## config.mk

```make
export PLATFORM = asap7
export DESIGN_NAME = bcd_serial_subtractor
export DESIGN_NICKNAME = d
export VERILOG_FILES = /design/src/rtl/bcd_pkg.sv /design/src/rtl/bcd_digit_sub.sv /design/src/rtl/bcd_serial_subtractor.sv
export SDC_FILE = /design/constraint.sdc
export NUM_CORES = 1
export LEC_CHECK = 0
export BUFFER_PORTS_ARGS = -buffer_cell BUFx2_ASAP7_75t_R
export CAP_MARGIN = 15
export CORE_MARGIN = 1.5
export CORE_UTILIZATION = 30
export CORNER = WC
export DETAILED_ROUTE_END_ITERATION = 8
export PLACE_DENSITY = 0.46
export SYNTH_ARGS = -nofsm -noshare
export SYNTH_HDL_FRONTEND = slang
export SYNTH_HIERARCHICAL = 1
export SYNTH_MINIMUM_KEEP_SIZE = 0
export SYNTH_SLANG_ARGS = --single-unit
export TNS_END_PERCENT = 1
```

## constraint.sdc

```tcl
# times in ps, capacitances in fF
create_clock -name clk -period 1540 [get_ports clk]
set_clock_uncertainty 20 [all_clocks]
set_input_delay 308 -clock clk [delete_from_list [all_inputs] [get_ports clk]]
set_output_delay 308 -clock clk [all_outputs]
set_load 1 [all_outputs]
```

## src/rtl/bcd_pkg.sv

```systemverilog
// Shared constants, FSM state type and digit helper for the BCD serial subtractor.
package bcd_pkg;

    localparam int         BCD_W    = 4;
    localparam logic [3:0] BCD_NINE = 4'd9;
    localparam logic [3:0] BCD_SIX  = 4'd6;

    typedef enum logic [1:0] {
        IDLE,
        SUB,
        CPL,
        DONE
    } state_t;

    // True when the nibble is a legal decimal digit.
    function automatic logic is_bcd(input logic [3:0] digit);
        return (digit <= BCD_NINE);
    endfunction

endpackage

```

## src/rtl/bcd_digit_sub.sv

```systemverilog
// Single-digit BCD subtract stage: x + (9 - y) + cin, decimal-corrected.
// Shared by the subtract pass and the ten's-complement (CPL) pass.
module bcd_digit_sub
    import bcd_pkg::*;
(
    input  logic [3:0] x,
    input  logic [3:0] y,
    input  logic       cin,
    output logic [3:0] digit,
    output logic       cout
);

    logic [3:0] y_nine;
    logic [4:0] sum;

    // Nines-complement add with +6 correction whenever the raw sum passes 9.
    always_comb begin
        y_nine = BCD_NINE - y;
        sum    = {1'b0, x} + {1'b0, y_nine} + {4'b0000, cin};
        if (sum > 5'd9) begin
            digit = sum[3:0] + BCD_SIX;
            cout  = 1'b1;
        end else begin
            digit = sum[3:0];
            cout  = 1'b0;
        end
    end

endmodule

```

## src/rtl/bcd_serial_subtractor.sv

```systemverilog
// Digit-serial BCD subtractor, D = A - B - bin, least-significant digit first.
// Optional sign/magnitude output enabled by `define BCD_SUB_SIGN_MAG_EN.
module bcd_serial_subtractor
    import bcd_pkg::*;
#(
    parameter int DIGITS = 4
) (
    input  logic                  clk,
    input  logic                  rst_n,
    input  logic                  in_valid,
    output logic                  in_ready,
    input  logic [4*DIGITS-1:0]   a,
    input  logic [4*DIGITS-1:0]   b,
    input  logic                  bin,
    output logic                  out_valid,
    input  logic                  out_ready,
    output logic [4*DIGITS-1:0]   d,
    output logic                  bout,
    output logic                  neg,
    output logic                  err
);

    localparam int W  = BCD_W * DIGITS;
    localparam int CW = (DIGITS > 1) ? $clog2(DIGITS) : 1;

    state_t          state_q;
    logic [CW-1:0]   cnt_q;
    logic [W-1:0]    a_q;
    logic [W-1:0]    b_q;
    logic [W-1:0]    d_q;
    logic            c_q;
    logic            in_ready_q;
    logic            out_valid_q;
    logic            bout_q;
    logic            err_q;

    logic [3:0]      stage_x;
    logic [3:0]      stage_y;
    logic [3:0]      stage_digit;
    logic            stage_cout;
    logic [W-1:0]    d_shift_d;
    logic            err_d;
    logic            last_digit;

    // In CPL the stage computes 0 - d digit by digit, re-reading d from its own shift register.
    always_comb begin
        if (state_q == CPL) begin
            stage_x = '0;
            stage_y = d_q[3:0];
        end else begin
            stage_x = a_q[3:0];
            stage_y = b_q[3:0];
        end
        d_shift_d = d_q >> BCD_W;
        d_shift_d[W-1 -: BCD_W] = stage_digit;
        last_digit = (cnt_q == CW'(DIGITS - 1));
    end

    // Flag any non-decimal digit in either incoming operand.
    always_comb begin
        err_d = 1'b0;
        for (int unsigned i = 0; i < DIGITS; i++) begin
            err_d = err_d | ~is_bcd(a[4*i +: 4]) | ~is_bcd(b[4*i +: 4]);
        end
    end

    bcd_digit_sub u_digit (
        .x     (stage_x),
        .y     (stage_y),
        .cin   (c_q),
        .digit (stage_digit),
        .cout  (stage_cout)
    );

`ifdef BCD_SUB_SIGN_MAG_EN
    logic neg_q;
`endif

    // Control FSM plus operand/result shift registers and the decimal carry.
    always_ff @(posedge clk) begin
        if (!rst_n) begin
            state_q     <= IDLE;
            cnt_q       <= '0;
            a_q         <= '0;
            b_q         <= '0;
            d_q         <= '0;
            c_q         <= 1'b0;
            in_ready_q  <= 1'b1;
            out_valid_q <= 1'b0;
            bout_q      <= 1'b0;
            err_q       <= 1'b0;
`ifdef BCD_SUB_SIGN_MAG_EN
            neg_q       <= 1'b0;
`endif
        end else begin
            case (state_q)
                IDLE: begin
                    if (in_valid) begin
                        a_q        <= a;
                        b_q        <= b;
                        c_q        <= ~bin;
                        cnt_q      <= '0;
                        err_q      <= err_d;
                        bout_q     <= 1'b0;
                        in_ready_q <= 1'b0;
`ifdef BCD_SUB_SIGN_MAG_EN
                        neg_q      <= 1'b0;
`endif
                        state_q    <= SUB;
                    end
                end
                SUB: begin
                    a_q   <= a_q >> BCD_W;
                    b_q   <= b_q >> BCD_W;
                    d_q   <= d_shift_d;
                    c_q   <= stage_cout;
                    cnt_q <= cnt_q + CW'(1);
                    if (last_digit) begin
                        bout_q <= ~stage_cout;
`ifdef BCD_SUB_SIGN_MAG_EN
                        if (!stage_cout) begin
                            // Negative result: second pass forms 0 - d with carry preset to 1.
                            c_q     <= 1'b1;
                            cnt_q   <= '0;
                            state_q <= CPL;
                        end else begin
                            out_valid_q <= 1'b1;
                            state_q     <= DONE;
                        end
`else
                        out_valid_q <= 1'b1;
                        state_q     <= DONE;
`endif
                    end
                end
`ifdef BCD_SUB_SIGN_MAG_EN
                CPL: begin
                    d_q   <= d_shift_d;
                    c_q   <= stage_cout;
                    cnt_q <= cnt_q + CW'(1);
                    if (last_digit) begin
                        neg_q       <= 1'b1;
                        out_valid_q <= 1'b1;
                        state_q     <= DONE;
                    end
                end
`endif
                DONE: begin
                    if (out_ready) begin
                        out_valid_q <= 1'b0;
                        in_ready_q  <= 1'b1;
                        state_q     <= IDLE;
                    end
                end
                default: begin
                    state_q     <= IDLE;
                    in_ready_q  <= 1'b1;
                    out_valid_q <= 1'b0;
                end
            endcase
        end
    end

    assign in_ready  = in_ready_q;
    assign out_valid = out_valid_q;
    assign d         = d_q;
    assign bout      = bout_q;
    assign err       = err_q;
`ifdef BCD_SUB_SIGN_MAG_EN
    assign neg       = neg_q;
`else
    assign neg       = 1'b0;
`endif

endmodule

```

==> results.md, run 1 <==
* Status: completed
* Clk sinks at 57
* Largest family of logic cells by synthesized area: compound AO/OA/AOI/OAI gates
* Die footprint at between 200 and 250 sq um
* WHS Path Cells at 2
* Initial DRC count at between 100 and 150
* Ys flop type: DFFHQNx1
* Peak Freq at between 1000 and 1500 MHz
* Lkg Pwr at 0.5556 uW
* Yosys top cell by area: DFFHQNx1
* Fin. max-slew vios at 0
* Distinct cells, synth at 29
* CP bufs+invs at 2
* Final nets at between 400 and 500
* Routed len/inst at around 2.0 um
* Area of the multi-input gates at about 23 sq um
* # hold bufs at CTS at 0
* Critical path fanouts, max at 23
* Top-count cell post-synth: DFFHQNx1
* Seq/Total Area, Yosys at 0.3404
* Worst Max-Slew Pin Slew at around 270 ps
* Synth Warn # at 33
* Placeable Area at 158.3 sq um
* Cells along the critical path: INVx1 -> NAND2x1 -> NAND2x1 -> OA21x2 -> FAx1 -> FAx1 -> NAND2x2 -> AO21x1 -> INVx1 -> AND3x1 -> AOI21x1 -> OA211x2
* Final Cycle Share at 0.5773
* FF+latch count, synth at 57
* Post-Syn Area per Cell at 0.1200 sq um
* WL M2 at around 420 um
* Final Total Pwr at 87.55 uW
* Period minus WS final at a little under 900 ps
* Vias per cell at approximately 6.4
* Compound-gate portion of the synthesized area at 0.2744
* Largest net degree at the start of global routing at 46
* Num rows at 46
* Dpl hpwl at roughly 700 um
* DR WL M3 at approximately 440 um
* CP max-delay cell: FAx1
* Mapped cell area at between 40 and 50 sq um
* Syn nets at about 450
* N_diodes at 0
* Fillcell total at between 700 and 800
* Vias in the first global route at between 3000 and 4000
* Share of the synthesized area in the top cell type at 0.3404
* PortBufs at 56
* Routed wl M4 at 73 um
* Crit-path max cell delay at ~210 ps
* Setup TNS at 0 ps
* Unrepaired setup endpoints after global routing: false
* Min-delay src: cnt_q[1]$_SDFFE_PN0P_
* Synth top cells by count: DFFHQNx1, INVx1, AO21x1, OA211x2, BUFx2
* Crit path depth at 12
* TritonCTS buffer count at 9
* DRC Markers at 0
* GRT Total Usage at 0.04982
* Setup crit start kind: flip-flop
* Critical path origin: state_q[1]$_SDFFE_PN0P_
* Final setup viols at 0
* RR Startpoint: state_q[1]$_SDFFE_PN0P_
* RePlAce Congestion at between 0.4 and 0.5
* H-tree depth at 3
* Post-CTS setup buffers at 0
* DRT antenna net count at 0
* DIE HEIGHT at 15.76 um
* CP Capture Type: flip-flop
* Aggregate global routing overflow at 0
* Area of placed instances at roughly 50 sq um
* CTS tree: built
* Routed via count at 3211
* # Max-Cap Violations at 0
* Adder-cell area share of the yosys netlist at 0.01254
* R2R depth at 12
* DR pass1 iterations at 3
* Layout cell share with drive strength beyond 1 at 0.3683
* Xor/xnor share of the synthesized area at 0.01403
* Relative slew slack at 0.1628
* First-pass GRT wire length at 1.554 mm
* Cell area power density at 1744 mW/mm^2
* Initial Util at 0.3085
* Worst Path Arrival at 940 ps
* Delay-heaviest family, CP: adder cells
* Largest cells by area after synthesis: DFFHQNx1, OA211x2, AO21x1
* Max clock buf depth at 2
* CTS root buf: BUFx4
* Reg area at 16.64 sq um
* Synth async-reset ratio at 0
* Die width at around 16 um
* Area delta synth->final at 2.808%
* IR drop worst, VDD at 0.0003269 V
* Design Area, Final at around 50 sq um
* Final hold violations at 0
* Worst-path clk slew at around 28 ps
* Total Wirelength at approximately 1000 um
* Worst min-delay path class: flip-flop to flip-flop
* Type of the worst setup path: flip-flop to flip-flop
* Skew-Pair Late Insertion Delay at roughly 90 ps
* # IOs at 58
* Simple-Gate Fraction of Synth Area at 0.1618
* Synth Instances at ~410
* Resize count post-CTS at 0
* Required time of the critical path at about 1600 ps
tightest hold or removal path: cells and delay by family (launching register included):
| kind | cells | cell delay (ps) |
|---|---|---|
| compound gates | 1 | 16 |
| flops | 1 | 87 |
| simple gates | 1 | 25 |
per-layer routing:
metal,part of all wire,global-route usage
M5,0.053,0.02403
M2,0.43,0.1114
M3,0.44,0.08760
M4,0.074,0.02242
M7,0,0
M6,0,0
cells in the final DEF, fill, tap and decap left out, drive strengths merged, types with 4 or more instances in the layout:
cell type	synthesis	routed
AND2	12	12
AND3	28	28
AO21	49	49
AO22	9	9
BUF	70	73
DFFHQN	57	57
INV	56	56
NAND2	35	35
NOR2	7	7
OA21	16	16
OA211	43	43
OAI21	4	4
worst paths after layout:
kind / slack (ps) / to
worst max-delay path: 651 / c_q$_SDFFE_PN0P_
worst min-delay path: 86 / cnt_q[1]$_SDFFE_PN0P_
worst max register to register: 651 / c_q$_SDFFE_PN0P_
worst min register to register: 86 / cnt_q[1]$_SDFFE_PN0P_
kinds of logic after synthesis:
| family | after synthesis |
|---|---|
| other | 1 |
| xor gates and xnor gates | 4 |
| adders and majority gates | 3 |
| and+or+nand+nor | 89 |
| AOI/OAI and AO/OA | 127 |
| DFF | 57 |
| buffers and inverters | 126 |
through the flow:
| step | hold WS, ps | setup WS, ps | std cells | util |
|---|---|---|---|---|
| floorplan | 82.01 | 731.6 | 407 | - |
| global placement | 84.36 | 663.8 | 489 | 0.3087 |
| finish | 86.03 | 651.0 | 502 | 0.3172 |
| global route | 90.94 | 606.4 | 502 | 0.3172 |
| detailed placement | 86.60 | 647.7 | 489 | 0.3087 |
| CTS | 87.10 | 648.5 | 502 | 0.3172 |
flip-flops by register name, indices dropped and copies added (netlist names):
signal     cells
out_valid      1
b_q           16
cnt_q          2
bout           1
err            1
d             16
state_q        2
c_q            1
in_ready       1
a_q           16
area by class of cell:
class / count / share of cell area
Inverter: 56 / 0.05025
Sequential cell: 57 / 0.3314
Timing Repair Buffer: 60 / 0.08713
Tie cell: 1 / 0.0008713
Clock buffer: 13 / 0.02672
Tap cell: 92 / 0.05344
Multi-Input combinational cell: 223 / 0.4502
power breakdown:
group,leakage (uW),total (uW),switching [uW],internal [uW]
combinational,0.375,24.5,11.6,12.5
sequential,0.159,40.0,1.69,38.2
clock,0.0215,23.1,11.6,11.4
total,0.556,87.6,24.9,62.1
(Power assumes the default switching activity.)
==> inputs of run 2 (changes only) <==
PLACE_DENSITY = 0.48   (was 0.46)
clock period = 750 ps   (was 1540 ps; I/O delays follow)
==> run 2 against run 1 <==
  * Worst hold slack lost 0.50 ps
  * Core utilization is 0.38 points higher
  * Global-route usage rose by 0.065 points
  * Critical path depth up 3
  * Sequential power rose by 100%
  * Worst setup slack worse by 630 ps
  * Wire length rose by 0.71%
  * Design area is 1.2% higher
  * Clock power rose by 110%
  * Combinational power is 110% higher
  * Count of clock-buffer cells in the layout unchanged
==> results.md, run 2 (synthesized netlist as in run 1, its figures left out) <==
* Cells after DPL at between 400 and 500
* Die width at roughly 16 um
* Cells along the critical path: INVx5 -> NAND2x2 -> NAND2x1 -> OA21x2 -> OR2x2 -> OA21x2 -> OAI21x1 -> AO21x1 -> FAx1 -> BUFx3 -> AO21x1 -> INVx1 -> AND4x1 -> AO21x1 -> AND2x2
* # IOs at slightly below 60
* Relative slew slack at 0.1885
* Initial DRC count at slightly above 60
* TritonCTS buffer count at 9
* Final WS setup at approximately 22 ps
* Critical path origin: state_q[1]$_SDFFE_PN0P_
* DP Worst Slack at 3.250 ps
* Routed wl M4 at 74 um
* PortBufs at between 50 and 60
* Setup TNS at 0 ps
* Most common cell after layout, fill and taps aside: BUFx2
* Peak Freq at approximately 1400 MHz
* RR Startpoint: state_q[1]$_SDFFE_PN0P_
* Vias per cell at ~6.3
* Cell mode on critical path: AO21x1
* Vias in the first global route at 3045
* Lkg Pwr at roughly 0.57 uW
* N_diodes at 0
* Fillcell total at a little under 800
* Routed len/inst at ~2.0 um
* Max clock buf depth at 2
* WL M2 at 419 um
* Worst setup endpoint: bout$_SDFFE_PN0P_
* Worst reg2reg endpoint: bout$_SDFFE_PN0P_
* Num rows at between 40 and 50
* Worst Max-Slew Pin Slew at 259.7 ps
* # hold bufs at CTS at 0
* Worst min-delay path class: flip-flop to flip-flop
* CTS tree: built
* Layout cell share with drive strength beyond 1 at 0.3807
* RePlAce Congestion at 0.4975
* IR drop worst, VDD at about 0.00074 V
* Fin. max-slew vios at 0
* Total Wirelength at 989 um
* Status: completed
* Routed via count at between 3000 and 4000
* R2R depth at 15
* Type of the worst setup path: flip-flop to flip-flop
* Die footprint at around 250 sq um
* Skew-Pair Late Insertion Delay at ~87 ps
* Clk sinks at 57
* Critical path fanouts, max at 8
* Worst-path clk slew at about 28 ps
* Largest net degree at the start of global routing at 62
* Delay-heaviest family, CP: compound AO/OA/AOI/OAI gates
* # Max-Cap Violations at 0
* H-tree depth at 3
* Final setup viols at 0
* CP max-delay cell: FAx1
* DRC Markers at 0
* Cell area power density at between 3000 and 4000 mW/mm^2
* DRT antenna net count at 0
* DR WL M3 at between 400 and 500 um
* Setup crit start kind: flip-flop
* DIE HEIGHT at 15.76 um
* Initial Util at 0.3085
* Area delta synth->final at 4.032%
* Design Area, Final at between 50 and 60 sq um
* CP bufs+invs at 3
* Worst Path Arrival at between 700 and 800 ps
* Post-route insts no fill at just over 500
* Resize count post-CTS at 0
* Most frequent cells in the layout: BUFx2, DFFHQNx1, INVx1
* Final hold violations at 0
* Placeable Area at 158.3 sq um
* Final Cycle Share at 0.9711
* Crit path depth at 15
* First-pass GRT wire length at 1.576 mm
* FF-to-FF setup slack at between 20 and 25 ps
* Area of placed instances at roughly 50 sq um
* Required time of the critical path at 798 ps
* Aggregate global routing overflow at 0
* Crit-path max cell delay at about 110 ps
* CTS root buf: BUFx4
* CP Capture Type: flip-flop
* Period minus WS final at 728.3 ps
* DR pass1 iterations at 3
* Dpl hpwl at around 690 um
* Final nets at around 450
* GRT Total Usage at 0.05047
* Highest Signal Layer: M5
-- run 2: area by class of cell --
cell class | count | area (sq um) | share of cell area
clock buffer | 13 | 1.341 | 0.02641
multi-input combinational | 223 | 22.72 | 0.4472
timing repair buffer | 65 | 4.797 | 0.09443
tap | 92 | 2.683 | 0.05281
tie | 1 | 0.04374 | 0.0008611
inverter | 56 | 2.581 | 0.05080
sequential | 57 | 16.64 | 0.3275
-- run 2: how the worst min path moves through the flow --
stage / from / end / slack (ps) / depth (start not counted)
finish: cnt_q[1]$_SDFFE_PN0P_ / cnt_q[1]$_SDFFE_PN0P_ / 86 / 2
floorplan: cnt_q[1]$_SDFFE_PN0P_ / cnt_q[1]$_SDFFE_PN0P_ / 82 / 2
global placement: cnt_q[1]$_SDFFE_PN0P_ / cnt_q[1]$_SDFFE_PN0P_ / 85 / 2
CTS: cnt_q[1]$_SDFFE_PN0P_ / cnt_q[1]$_SDFFE_PN0P_ / 86 / 2
detailed placement: cnt_q[1]$_SDFFE_PN0P_ / cnt_q[1]$_SDFFE_PN0P_ / 86 / 2
global route: a[12] / a_q[12]$_SDFFE_PN0P_ / 91 / 3
-- run 2: stage by stage --
stage	utilization	power, uW	hold slack, ps
5_1_grt	0.3209	188.8	90.94
2_1_floorplan	-	134.8	82.01
3_5_place_dp	0.3109	134.9	85.96
6_report	0.3209	181.5	85.53
3_3_place_gp	0.3109	134.5	84.77
4_1_cts	0.3194	181.5	86.07
-- run 2: power breakdown --
group | switching [uW] | internal (uW)
Sequential | 3.20 | 78.3
Clock | 24.1 | 23.5
Combinational | 24.7 | 27.1
-- run 2: worst min-delay path, delay by kind of cell (launching register included) --
| family | cells | cell delay [ps] |
|---|---|---|
| flip-flops | 1 | 87 |
| AO/OA/AOI/OAI | 1 | 16 |
| AND/OR/NAND/NOR | 1 | 25 |
-- run 2: repair_timing --
action / 4_1_cts / 5_1_grt
setup endpoints to repair: 0 / 2
setup buffers: 0 / 3
hold endpoints to repair: 0 / 0
-- run 2: metal layers --
metal | vias up | global-route usage
M5 | 0 | 0.02403
M3 | 141 | 0.09113
M7 | - | 0
M2 | 1686 | 0.1126
M6 | 0 | 0
M1 | 1318 | -
M4 | 44 | 0.02019
==> inputs of run 3 (changes only) <==
CORE_UTILIZATION = 58   (was 30)
PLACE_DENSITY = 0.79   (was 0.48)
clock period = 685 ps   (was 750 ps; I/O delays follow)
==> run 3 against run 2 <==
  * Via count is 3.6% higher
  * Worst hold slack lost 12 ps
  * Critical path depth down 1
  * Largest cell class unchanged
  * Non-clock buffer count is 5 higher
==> results.md, run 3 (synthesized netlist as in run 1, its figures left out) <==
* DR pass1 iterations at 4
* DRC Markers at 0
* H-tree depth at 3
* IR drop worst, VDD at 0.0008715 V
* Final Total Pwr at ~200 uW
* GRT Total Usage at 0.07076
* CTS tree: built
* Clk sinks at 57
* Setup crit start kind: flip-flop
* Final core utilization at 0.6215
* Initial DRC count at ~120
* TritonCTS buffer count at 9
* CP bufs+invs at 3
* Largest net degree at the start of global routing at 62
* First-pass GRT wire length at ~1.4 mm
* Die footprint at 148.2 sq um
* # Max-Cap Violations at 0
* Final Cycle Share at 0.9864
* Vias per cell at 6.755
* Layout cell share with drive strength beyond 1 at 0.3948
* Most common cell after layout, fill and taps aside: BUFx2
* Cells along the critical path: INVx5 -> NAND2x2 -> NAND2x1 -> OA21x2 -> OR2x2 -> OA21x2 -> OAI21x1 -> AO21x1 -> FAx1 -> BUFx3 -> OR3x1 -> INVx1 -> AO221x2 -> OA211x2
* Peak Freq at between 1000 and 1500 MHz
* Die width at between 10 and 15 um
* Aggregate global routing overflow at 0
* R2R depth at 14
* Status: completed
* PortBufs at 56
* CTS root buf: BUFx2
* Unrepaired setup endpoints after global routing: true
* Lkg Pwr at 0.5800 uW
* DIE HEIGHT at roughly 12 um
* Worst-path clk slew at between 40 and 50 ps
* Total Wirelength at between 800 and 900 um
* Final nets at between 400 and 500
* Setup TNS at 0 ps
* Most frequent cells in the layout: BUFx2, DFFHQNx1, INVx1
* Worst Path Arrival at just over 700 ps
* Area delta synth->final at 3.495%
* Critical path fanouts, max at 8
* Type of the worst setup path: flip-flop to flip-flop
* CP Capture Type: flip-flop
* Skew-Pair Late Insertion Delay at approximately 93 ps
* Cell area power density at slightly below 4000 mW/mm^2
* Fillcell total at between 400 and 500
* DRT antenna net count at 0
* Worst Max-Slew Pin Slew at about 260 ps
* Crit-path max cell delay at roughly 110 ps
* RePlAce Congestion at 0.5587
* Relative slew slack at 0.1883
* Max clock buf depth at 2
* Period minus WS final at a little under 700 ps
* Delay-heaviest family, CP: compound AO/OA/AOI/OAI gates
* Dpl hpwl at slightly below 600 um
* Routed len/inst at between 1.5 and 2 um
* Placeable Area at between 80 and 90 sq um
* Worst min-delay path class: primary input to flip-flop
* N_diodes at 0
* Crit path depth at 14
* Required time of the critical path at roughly 740 ps
* Routed via count at between 3000 and 4000
* Vias in the first global route at between 3000 and 4000
* Final hold violations at 0
* # IOs at 58
* Initial Util at 0.6005
* WHS Path Cells at 3
* Fin. max-slew vios at 0
* Final setup viols at 0
* CP max-delay cell: DFFHQNx2
* Cell mode on critical path: OA21x2
* Num rows at 33
* Hold WS at ~74 ps
==> run 3: changes by cell type in the layout (fill, tap and decap cells not counted), sizes merged <==
cell	delta
BUF	+7
INV	+1
==> run 3: per-layer routing <==
metal,part of all wire,up-vias,wire length [um],global-route usage
M3,0.46,184,386,0.1333
M5,0.042,0,35,0.02903
M1,-,1331,-,-
M7,0,-,0,0
M2,0.39,1743,326,0.1543
M4,0.11,45,88,0.03085
M6,0,0,0,0
==> run 3: final timing paths <==
kind | startpoint | end | slack (ps)
setup / recovery | state_q[1]$_SDFFE_PN0P_ | d[13]$_SDFFE_PN0P_ | 9
hold / removal | b[12] | b_q[12]$_SDFFE_PN0P_ | 74
setup reg to reg | state_q[1]$_SDFFE_PN0P_ | d[13]$_SDFFE_PN0P_ | 9
hold reg to reg | cnt_q[1]$_SDFFE_PN0P_ | cnt_q[1]$_SDFFE_PN0P_ | 87
==> run 3: through the flow <==
step,area (sq um),std cells,setup WS (ps)
after floorplan,49.06,407,-69.46
after global placement,48.74,469,19.96
after detailed placement,48.74,469,7.561
after CTS,50.29,486,4.756
after global routing,50.53,489,-15.99
final,50.53,489,9.296
==> run 3: worst min-delay path: stages <==
cell and delay [ps]:
BUFx2 23, AO22x1 27, AND2x2 27
==> run 3: layout make-up <==
type / count / area (sq um) / area share
multi-input combinational: 223 / 22.70 / 0.4492
clock inverter: 1 / 0.07290 / 0.001443
inverter: 56 / 2.581 / 0.05107
tie: 1 / 0.04374 / 0.0008656
sequential: 57 / 16.64 / 0.3292
tap: 66 / 1.925 / 0.03808
clock buffer: 15 / 1.400 / 0.02770
timing repair buffer: 70 / 5.176 / 0.1024
==> run 3: what timing repair did <==
action	CTS	global route
setup buffers	1	3
pin swaps	1	5
hold buffers	0	0
gates resized for setup	0	3
endpoints found under the setup margin	1	5
==> run 3: power by group <==
| part | total [uW] | switching [uW] | internal, uW |
|---|---|---|---|
| clock | 52.9 | 27.3 | 25.6 |
| combinational | 57.7 | 27.0 | 30.4 |
| sequential | 89.0 | 3.54 | 85.3 |
| total | 200 | 57.8 | 141 |
